## config.mk

```make
export PLATFORM = ihp-sg13g2
export DESIGN_NAME = account_ledger_unit
export DESIGN_NICKNAME = d
export VERILOG_FILES = /design/src/rtl/billing_pkg.sv /design/src/rtl/ledger_netting_core.sv /design/src/rtl/account_ledger_unit.sv
export SDC_FILE = /design/constraint.sdc
export NUM_CORES = 1
export LEC_CHECK = 0
export ABC_AREA = 0
export BUFFER_PORTS_ARGS = -buffer_cell sg13g2_buf_2
export CORE_MARGIN = 20
export CORE_UTILIZATION = 29
export DETAILED_ROUTE_END_ITERATION = 16
export GPL_ROUTABILITY_DRIVEN = 1
export PLACE_DENSITY_LB_ADDON = 0.05
export SLEW_MARGIN = 20
export SYNTH_ARGS = -nofsm -noshare
export SYNTH_HDL_FRONTEND = slang
export SYNTH_SLANG_ARGS = --single-unit
```

## constraint.sdc

```tcl
create_clock -name clk -period 2.4 [get_ports clk]
set_input_delay 0.48 -clock clk [delete_from_list [all_inputs] [get_ports clk]]
set_output_delay 0.48 -clock clk [all_outputs]
set_load 0.02 [all_outputs]
```

## src/rtl/billing_pkg.sv

```systemverilog
// Types and helpers shared by the payment-processing, ledger and tariff blocks.
package billing_pkg;

  typedef enum logic [1:0] {
    IDLE  = 2'd0,
    APPLY = 2'd1,
    CLOSE = 2'd2
  } ledger_state_t;

  localparam int          BAL_W_DEFAULT    = 20;
  localparam logic [15:0] LATE_FEE_DEFAULT = 16'd50;
  localparam int          SAT_ADD_W        = 32;

  typedef struct packed {
    logic [SAT_ADD_W-1:0] value;
    logic                 sat;
  } sat_sum_t;

  // Unsigned add clamped to 2^width-1; width must be 1..32.
  function automatic sat_sum_t sat_add(input logic [SAT_ADD_W-1:0] a,
                                       input logic [SAT_ADD_W-1:0] b,
                                       input int unsigned          width);
    logic [SAT_ADD_W:0] sum;
    logic [SAT_ADD_W:0] limit;
    sat_sum_t           r;
    sum   = {1'b0, a} + {1'b0, b};
    limit = (33'd1 << width) - 33'd1;
    if (sum > limit) begin
      r.value = limit[SAT_ADD_W-1:0];
      r.sat   = 1'b1;
    end else begin
      r.value = sum[SAT_ADD_W-1:0];
      r.sat   = 1'b0;
    end
    return r;
  endfunction

endpackage

```

## src/rtl/ledger_netting_core.sv

```systemverilog
// Combinational netting of one payment result against credit and arrears.
module ledger_netting_core
  import billing_pkg::*;
#(
  parameter int BAL_W = BAL_W_DEFAULT
) (
  input  logic [BAL_W-1:0] credit,
  input  logic [BAL_W-1:0] arrears,
  input  logic [BAL_W-1:0] amount,
  input  logic             excess,
  input  logic             short_pay,
  output logic [BAL_W-1:0] credit_next,
  output logic [BAL_W-1:0] arrears_next,
  output logic             sat
);

  sat_sum_t sum;

  // NOTE: every output gets a default first so no path leaves a latch behind.
  always_comb begin
    credit_next  = credit;
    arrears_next = arrears;
    sat          = 1'b0;
    sum          = '0;
    if (excess && !short_pay) begin
      if (arrears >= amount) begin
        arrears_next = arrears - amount;
      end else begin
        sum          = sat_add(32'(credit), 32'(amount - arrears), BAL_W);
        credit_next  = sum.value[BAL_W-1:0];
        sat          = sum.sat;
        arrears_next = '0;
      end
    end else if (short_pay && !excess) begin
      if (credit >= amount) begin
        credit_next = credit - amount;
      end else begin
        sum          = sat_add(32'(arrears), 32'(amount - credit), BAL_W);
        arrears_next = sum.value[BAL_W-1:0];
        sat          = sum.sat;
        credit_next  = '0;
      end
    end
  end

endmodule

```

## src/rtl/account_ledger_unit.sv

```systemverilog
// Customer ledger: nets payment results, charges late fees at period close,
// and raises a sticky disconnect request after repeated overdue periods.
module account_ledger_unit
  import billing_pkg::*;
#(
  parameter int          BAL_W         = BAL_W_DEFAULT,
  parameter logic [15:0] LATE_FEE      = LATE_FEE_DEFAULT,
  parameter int          GRACE_PERIODS = 2
) (
  input  logic             clk,
  input  logic             reset,
  input  logic             result_valid,
  input  logic             excess_payment,
  input  logic             short_payment,
  input  logic [15:0]      adjustment_amount,
  input  logic             period_tick,
  output logic             ready,
  output logic [BAL_W-1:0] credit_balance,
  output logic [BAL_W-1:0] arrears_balance,
  output logic [3:0]       overdue_count,
  output logic             late_fee_pulse,
  output logic             disconnect_req,
  output logic             sat_flag
);

  localparam logic [3:0] GRACE = 4'(GRACE_PERIODS);

  ledger_state_t    state, state_next;
  logic [15:0]      adj_q;
  logic             excess_q, short_q, tick_pending;
  logic             accept;
  logic [BAL_W-1:0] amount_ext;
  logic [BAL_W-1:0] net_credit, net_arrears;
  logic             net_sat;
  sat_sum_t         fee_sum;
  logic [3:0]       overdue_inc;

  assign ready       = (state == IDLE);
  assign accept      = result_valid && ready;
  assign amount_ext  = BAL_W'(adj_q);
  assign fee_sum     = sat_add(32'(arrears_balance), 32'(LATE_FEE), BAL_W);
  assign overdue_inc = (overdue_count == 4'hF) ? 4'hF : overdue_count + 4'd1;

  ledger_netting_core #(.BAL_W(BAL_W)) u_netting (
    .credit      (credit_balance),
    .arrears     (arrears_balance),
    .amount      (amount_ext),
    .excess      (excess_q),
    .short_pay   (short_q),
    .credit_next (net_credit),
    .arrears_next(net_arrears),
    .sat         (net_sat)
  );

  always_comb begin
    state_next = state;
    case (state)
      IDLE: begin
        if (accept)                           state_next = APPLY;
        else if (period_tick || tick_pending) state_next = CLOSE;
      end
      APPLY:   state_next = tick_pending ? CLOSE : IDLE;
      CLOSE:   state_next = IDLE;
      default: state_next = IDLE;
    endcase
  end

  // NOTE: sequential state uses non-blocking assignments so every register
  // samples the pre-edge values, regardless of statement order.
  always_ff @(posedge clk or posedge reset) begin
    if (reset) begin
      state           <= IDLE;
      adj_q           <= '0;
      excess_q        <= 1'b0;
      short_q         <= 1'b0;
      tick_pending    <= 1'b0;
      credit_balance  <= '0;
      arrears_balance <= '0;
      overdue_count   <= '0;
      late_fee_pulse  <= 1'b0;
      disconnect_req  <= 1'b0;
      sat_flag        <= 1'b0;
    end else begin
      state          <= state_next;
      late_fee_pulse <= 1'b0;
      // Entering CLOSE consumes every tick seen so far, merging duplicates.
      if (state_next == CLOSE)  tick_pending <= 1'b0;
      else if (period_tick)     tick_pending <= 1'b1;
      if (accept) begin
        adj_q    <= adjustment_amount;
        excess_q <= excess_payment;
        short_q  <= short_payment;
      end
      if (arrears_balance == '0) begin
        overdue_count  <= '0;
        disconnect_req <= 1'b0;
      end
      case (state)
        APPLY: begin
          credit_balance  <= net_credit;
          arrears_balance <= net_arrears;
          sat_flag        <= sat_flag | net_sat;
        end
        CLOSE: begin
          if (arrears_balance != '0) begin
            arrears_balance <= fee_sum.value[BAL_W-1:0];
            sat_flag        <= sat_flag | fee_sum.sat;
            late_fee_pulse  <= 1'b1;
            overdue_count   <= overdue_inc;
            if (overdue_inc >= GRACE) disconnect_req <= 1'b1;
          end
        end
        default: ;
      endcase
    end
  end

endmodule

```

==> results_dict.tcl, run 1 <==
set metrics [dict create \
    synth_seq_cells 68 \
    root_buffer "buf_8" \
    setup_viol 41 \
    r2r_cells 35 \
    die_h_um 278 \
    finalWirelength_um 56300 \
    max_slew_margin_pct 86.4 \
    synth_cell_types 40 \
    drv_cap 0 \
    hold_path_depth 2 \
    diodes 0 \
    rsz0062_at_grt "true" \
    yosysWarnings 1 \
    routedWlPerCell_um 27.0 \
    finalClockSkew_ns 0.0166 \
    drt-initial-drc-count 678 \
    synth_seq_area_share_pct 20.3 \
    drc 0 \
    layout-drive-gt1-share_pct 13.6 \
    clk_latency_ns 0.31 \
    drv_fanout 1 \
    area_growth_pct 39.6 \
    synthCells 1393 \
    track_usage_pct 9.55 \
    h-tree-depth 4 \
    numCtsBuffers 17 \
    fin_ws_ns -0.908 \
    start_kind "flip-flop" \
    worstPathRequired_ns 2.59 \
    grt_pass1_vias 12094 \
    synth-compound-area-share_pct 24.7 \
    layout_min_cycle_time_ns 3.31 \
    drv_slew 0 \
    antenna_found_initial 0 \
    clock_sinks 68 \
    dp_hpwl_um 45700 \
    grt_pass1_wl_um 84200 \
    grt.overflow.total 0 \
    post-route-util_pct 41.2 \
    wl_metal4_um 1750 \
    synth_ff_type "dfrbpq_1" \
    start_util_pct 29.5 \
    cpMaxStageDelayCell "dfrbpq_2" \
    fillCellCount 3808 \
    fmax_mhz 302 \
    top_layer "Metal4" \
    synth_comb_area_leader "simple AND/OR/NAND/NOR gates" \
    taps 0 \
    period_share_pct 138 \
    syn-num-nets 1415 \
    io_buffers 69 \
    path_class "reg -> reg" \
    arrival_ns 3.50 \
    die_area_mm2 0.0773 \
    final_nets 2096 \
    path_clk_slew_ns 0.03 \
    synthXorXnorAreaFrac_pct 11.9 \
    metal3_length_um 26600 \
    hold_viol 0 \
    avgSynthCellArea_um2 11.8 \
    synthMuxAreaShare_pct 2.22 \
    whs_ns 0.280 \
    clock_path_buffers 2 \
    rows 62 \
    antenna_left 0 \
    dp_cells 1929 \
    grt_max_degree 17 \
    wl_metal2_um 28000 \
    status "finished, violations left" \
    firstDrtPassIters 4 \
    final_cells 2084 \
    violations "max-fanout violations, negative setup slack" \
    path_common_cell "buf_1" \
    end_kind "flip-flop" \
    netlist_area_mm2 0.0164 \
    vias 12170 \
    vias_per_cell 5.84 \
    synth-simple-area-share_pct 31.8 \
    hold_buffers 0 \
    place_congestion 0.482 \
    crit_path_max_incr_delay_ns 0.21 \
    critPathMaxFanout 6 \
    hp-class "reg -> reg" \
    cts_tree "built" \
    final.setup.tns_ns -27.14 \
    fp.dieW_um 278 \
    coreArea_mm2 0.0557 \
    boundaryPins 70 \
    worst_pin_slew_ns 0.342 \
]
## cells in the mapped netlist, types with 3 or more instances
cell / n / area (um2)
nand3b_1: 8 / 102
nand3_1: 45 / 408
nand2_1: 132 / 958
mux2_1: 19 / 345
o21ai_1: 163 / 1480
or4_1: 8 / 116
or3_1: 6 / 76.2
buf_1: 73 / 530
nand4_1: 23 / 250
a21o_1: 29 / 368
buf_2: 15 / 136
nor2_1: 133 / 965
a22oi_1: 35 / 380
a21oi_1: 120 / 1090
xnor2_1: 107 / 1550
nor4_2: 3 / 65.3
or2_1: 10 / 90.7
and3_1: 12 / 152
nor3_2: 4 / 65.3
xor2_1: 28 / 406
nand2b_1: 55 / 499
inv_1: 64 / 348
nor2b_1: 38 / 345
buf_4: 15 / 218
a221oi_1: 46 / 668
buf_8: 8 / 189
nand2b_2: 3 / 43.5
nor3_1: 47 / 426
nor4_1: 21 / 229
dfrbpq_1: 68 / 3330
a21oi_2: 5 / 72.6
and2_1: 38 / 345
## worst max-delay path: cells and delay by family, from the launching register on
family	cells	cell delay, ns
AO/OA/AOI/OAI	3	0.36
flip-flops	1	0.21
XOR/XNOR	3	0.44
buffers and inverters	29	2.20
## layer usage
| metal | vias up | GRT usage (%) |
|---|---|---|
| Metal4 | 0 | 0.268 |
| Metal2 | 5629 | 22.1 |
| Metal3 | 262 | 16.4 |
| Metal5 | - | 0 |
| Metal1 | 6279 | - |
## repair_timing
action	4_1_cts	5_1_grt
pin swaps	84	55
resized for setup	60	14
setup endpoints to repair	41	41
setup buffers	104	43
## path summary, 6_finish.rpt
path	from	end	slack, ns
min reg2reg	disconnect_req	disconnect_req	0.28
max reg2reg	adj_q[1]	arrears_balance[1]	-0.91
max in group asynchronous	reset	adj_q[1]	1.24
min	disconnect_req	disconnect_req	0.28
max	adj_q[1]	arrears_balance[1]	-0.91
min in group asynchronous	reset	credit_balance[18]	0.63
## metrics by stage
| stage | instance area [um2] | worst slack, ns |
|---|---|---|
| CTS | 22600 | -0.740 |
| global route | 22900 | -1.08 |
| global placement | 20700 | -0.858 |
| finish | 22900 | -0.908 |
| detailed placement | 20700 | -0.875 |
| floorplan | 16500 | -0.333 |
## sequential cells by signal, indices dropped and copies added, names as in the netlist
name / cells
adj_q: 16
short_q: 1
disconnect_req: 1
sat_flag: 1
excess_q: 1
arrears_balance: 20
overdue_count: 4
state: 2
credit_balance: 20
tick_pending: 1
late_fee_pulse: 1
## cells in the final DEF, fill, tap and decap left out, types with 18 or more instances in the layout
master | netlist | layout
buf_1 | 73 | 580
o21ai_1 | 163 | 163
buf_2 | 15 | 147
nand2_1 | 132 | 130
nor2_1 | 133 | 127
xnor2_1 | 107 | 107
a21oi_1 | 120 | 105
inv_1 | 64 | 76
dfrbpq_1 | 68 | 62
nand2b_1 | 55 | 55
a221oi_1 | 46 | 46
nand3_1 | 45 | 45
nor3_1 | 47 | 43
and2_1 | 38 | 36
a22oi_1 | 35 | 35
nor2b_1 | 38 | 35
buf_8 | 8 | 29
xor2_1 | 28 | 28
a21o_1 | 29 | 27
nand4_1 | 23 | 23
a21oi_2 | 5 | 20
mux2_1 | 19 | 18
buf_16 | 1 | 18
## kinds of logic after synthesis
logic type,Yosys count
xor+xnor,135
simple gates,593
buf+inv,179
flops,68
mux,20
compound gates,398
## area by class of cell
| class | instances | area [um2] | share of cell area (%) |
|---|---|---|---|
| Sequential cell | 68 | 3340 | 14.6 |
| Clock inverter | 12 | 65.3 | 0.285 |
| Multi-Input combinational cell | 1146 | 11800 | 51.7 |
| Clock buffer | 17 | 749 | 3.27 |
| Timing Repair Buffer | 774 | 6540 | 28.5 |
| Inverter | 67 | 385 | 1.68 |
Power of run 1 is not shown: default switching activity piles up to over one toggle a cycle in this logic, so the estimate is an artifact.
==> run 2: changes to the inputs <==
CORE_UTILIZATION = 58   (was 29)
==> results_dict.tcl, run 2 (synthesis gave the netlist of run 1 again) <==
set metrics [dict create \
    antenna_left 0 \
    diodes 0 \
    layout_min_cycle_time_ns 3.14 \
    start_kind "flip-flop" \
    area_growth_pct 32.7 \
    final_cell_mix "478 x buf_1, 163 x o21ai_1, 138 x buf_2" \
    multiInputGateArea_mm2 0.0118 \
    track_usage_pct 15.4 \
    worst_pin_slew_ns 0.409 \
    finalClockSkew_ns 0.00556 \
    critPathMaxFanout 4 \
    post-route-util_pct 79.8 \
    hp-class "reg -> reg" \
    max_slew_margin_pct 83.7 \
    grt_pass1_vias 11793 \
    drc 0 \
    setup_viol 41 \
    rows 43 \
    status "finished, violations left" \
    seqCellArea_mm2 0.00334 \
    drt-initial-drc-count 1030 \
    numCtsBuffers 17 \
    fp.dieW_um 208 \
    mostFrequentLayoutCell "buf_1" \
    reg2reg_slack_ns -0.74 \
    fillCellCount 1258 \
    place_congestion 0.554 \
    vias 12497 \
    endpoint "credit_balance[17]" \
    final_nets 1971 \
    top_regs "arrears_balance: 20 flops, credit_balance: 20 flops, adj_q: 16 flops" \
    root_buffer "buf_8" \
    taps 0 \
    grt_pass1_wl_um 77200 \
    period_share_pct 131 \
    cts_tree "built" \
    grt.overflow.total 0 \
    boundaryPins 70 \
    path_clk_slew_ns 0.03 \
    die_h_um 208 \
    fmax_mhz 318 \
    crit_start "adj_q[1]" \
    layout-drive-gt1-share_pct 13.3 \
    antenna_found_initial 0 \
    firstDrtPassIters 5 \
    drv_fanout 1 \
    coreArea_mm2 0.0273 \
    dp_hpwl_um 38200 \
    finalWirelength_um 49700 \
    io_buffers 69 \
    drv_slew 0 \
    rsz0062_at_grt "true" \
    fin_ws_ns -0.743 \
    rr_endpoint "credit_balance[17]" \
    final_cells 1959 \
    worstPathRequired_ns 2.59 \
    h-tree-depth 4 \
    die_area_mm2 0.0434 \
    grt_max_degree 17 \
    start_util_pct 60.2 \
    clock_path_buffers 2 \
    worstReg2RegStart "adj_q[1]" \
    violations "max-fanout violations, negative setup slack" \
    end_kind "flip-flop" \
    clock_sinks 68 \
    pre_cts_ws_ns -0.558 \
    r2r_cells 24 \
    vias_per_cell 6.38 \
    drv_cap 0 \
    hold_viol 0 \
    clk_latency_ns 0.30 \
    dp_cells 1829 \
    routedWlPerCell_um 25.4 \
    arrival_ns 3.33 \
    path_class "reg -> reg" \
]
-- run 2: cell types whose count changed in the layout (fill, tap and decap cells not counted), sizes merged --
| cell | delta |
|---|---|
| buf | -125 |
-- run 2: worst min-delay path by stage --
stage | from | end | slack, ns | depth (start not counted)
after floorplan | tick_pending | state[1] | 0.28 | 2
after CTS | tick_pending | state[1] | 0.30 | 2
after detailed placement | tick_pending | state[1] | 0.30 | 2
after global placement | disconnect_req | disconnect_req | 0.29 | 2
final | tick_pending | state[1] | 0.31 | 2
after global routing | adjustment_amount[13] | adj_q[13] | 0.31 | 3
-- run 2: repair_timing --
| action | 4_1_cts | 5_1_grt |
|---|---|---|
| pin swaps | 53 | 61 |
| setup buffers | 88 | 23 |
| resized for setup | 51 | 19 |
| hold buffers | 0 | 0 |
| endpoints found under the setup margin | 41 | 41 |
-- run 2: final cells by class --
cell class	instances	share of cell area [%]
multi-input cells	1146	54.4
repair buffers	649	24.8
flip-flops and latches	68	15.3
clock buffers	17	3.44
inverters	67	1.77
clock inverters	12	0.300
-- run 2: worst max-delay path, cell delays in order (launching register included) --
cell and delay [ns]:
dfrbpq_2 0.20, buf_8 0.07, nor2b_2 0.11, o21ai_1 0.11, buf_2 0.11, a221oi_1 0.20, o21ai_1 0.12, buf_2 0.11
buf_2 0.08, a21oi_2 0.10, o21ai_1 0.10, a221oi_1 0.16, o21ai_1 0.08, buf_2 0.11, a22oi_1 0.13, buf_1 0.11
buf_1 0.07, a21o_1 0.12, nand3_1 0.14, buf_2 0.12, a21o_1 0.15, mux2_1 0.16, nor3_2 0.11, nand4_1 0.12
and3_1 0.11
-- run 2: through the flow --
step | instance area [um2] | hold slack [ns] | TNS, ns
final | 21800 | 0.306 | -25.99
after CTS | 21500 | 0.301 | -16.74
after detailed placement | 19800 | 0.300 | -18.87
after floorplan | 16500 | 0.276 | -8.41
after global placement | 19800 | 0.286 | -14.88
after global routing | 21800 | 0.314 | -34.87
-- run 2: routing by layer --
layer | global-route usage (%) | up-vias | wire length (um)
Metal5 | 0.0327 | - | 172
Metal4 | 1.64 | 23 | 5420
Metal2 | 37.4 | 5588 | 22400
Metal1 | - | 6036 | -
Metal3 | 24.1 | 850 | 21700
Power of run 2 is left out for the same reason.
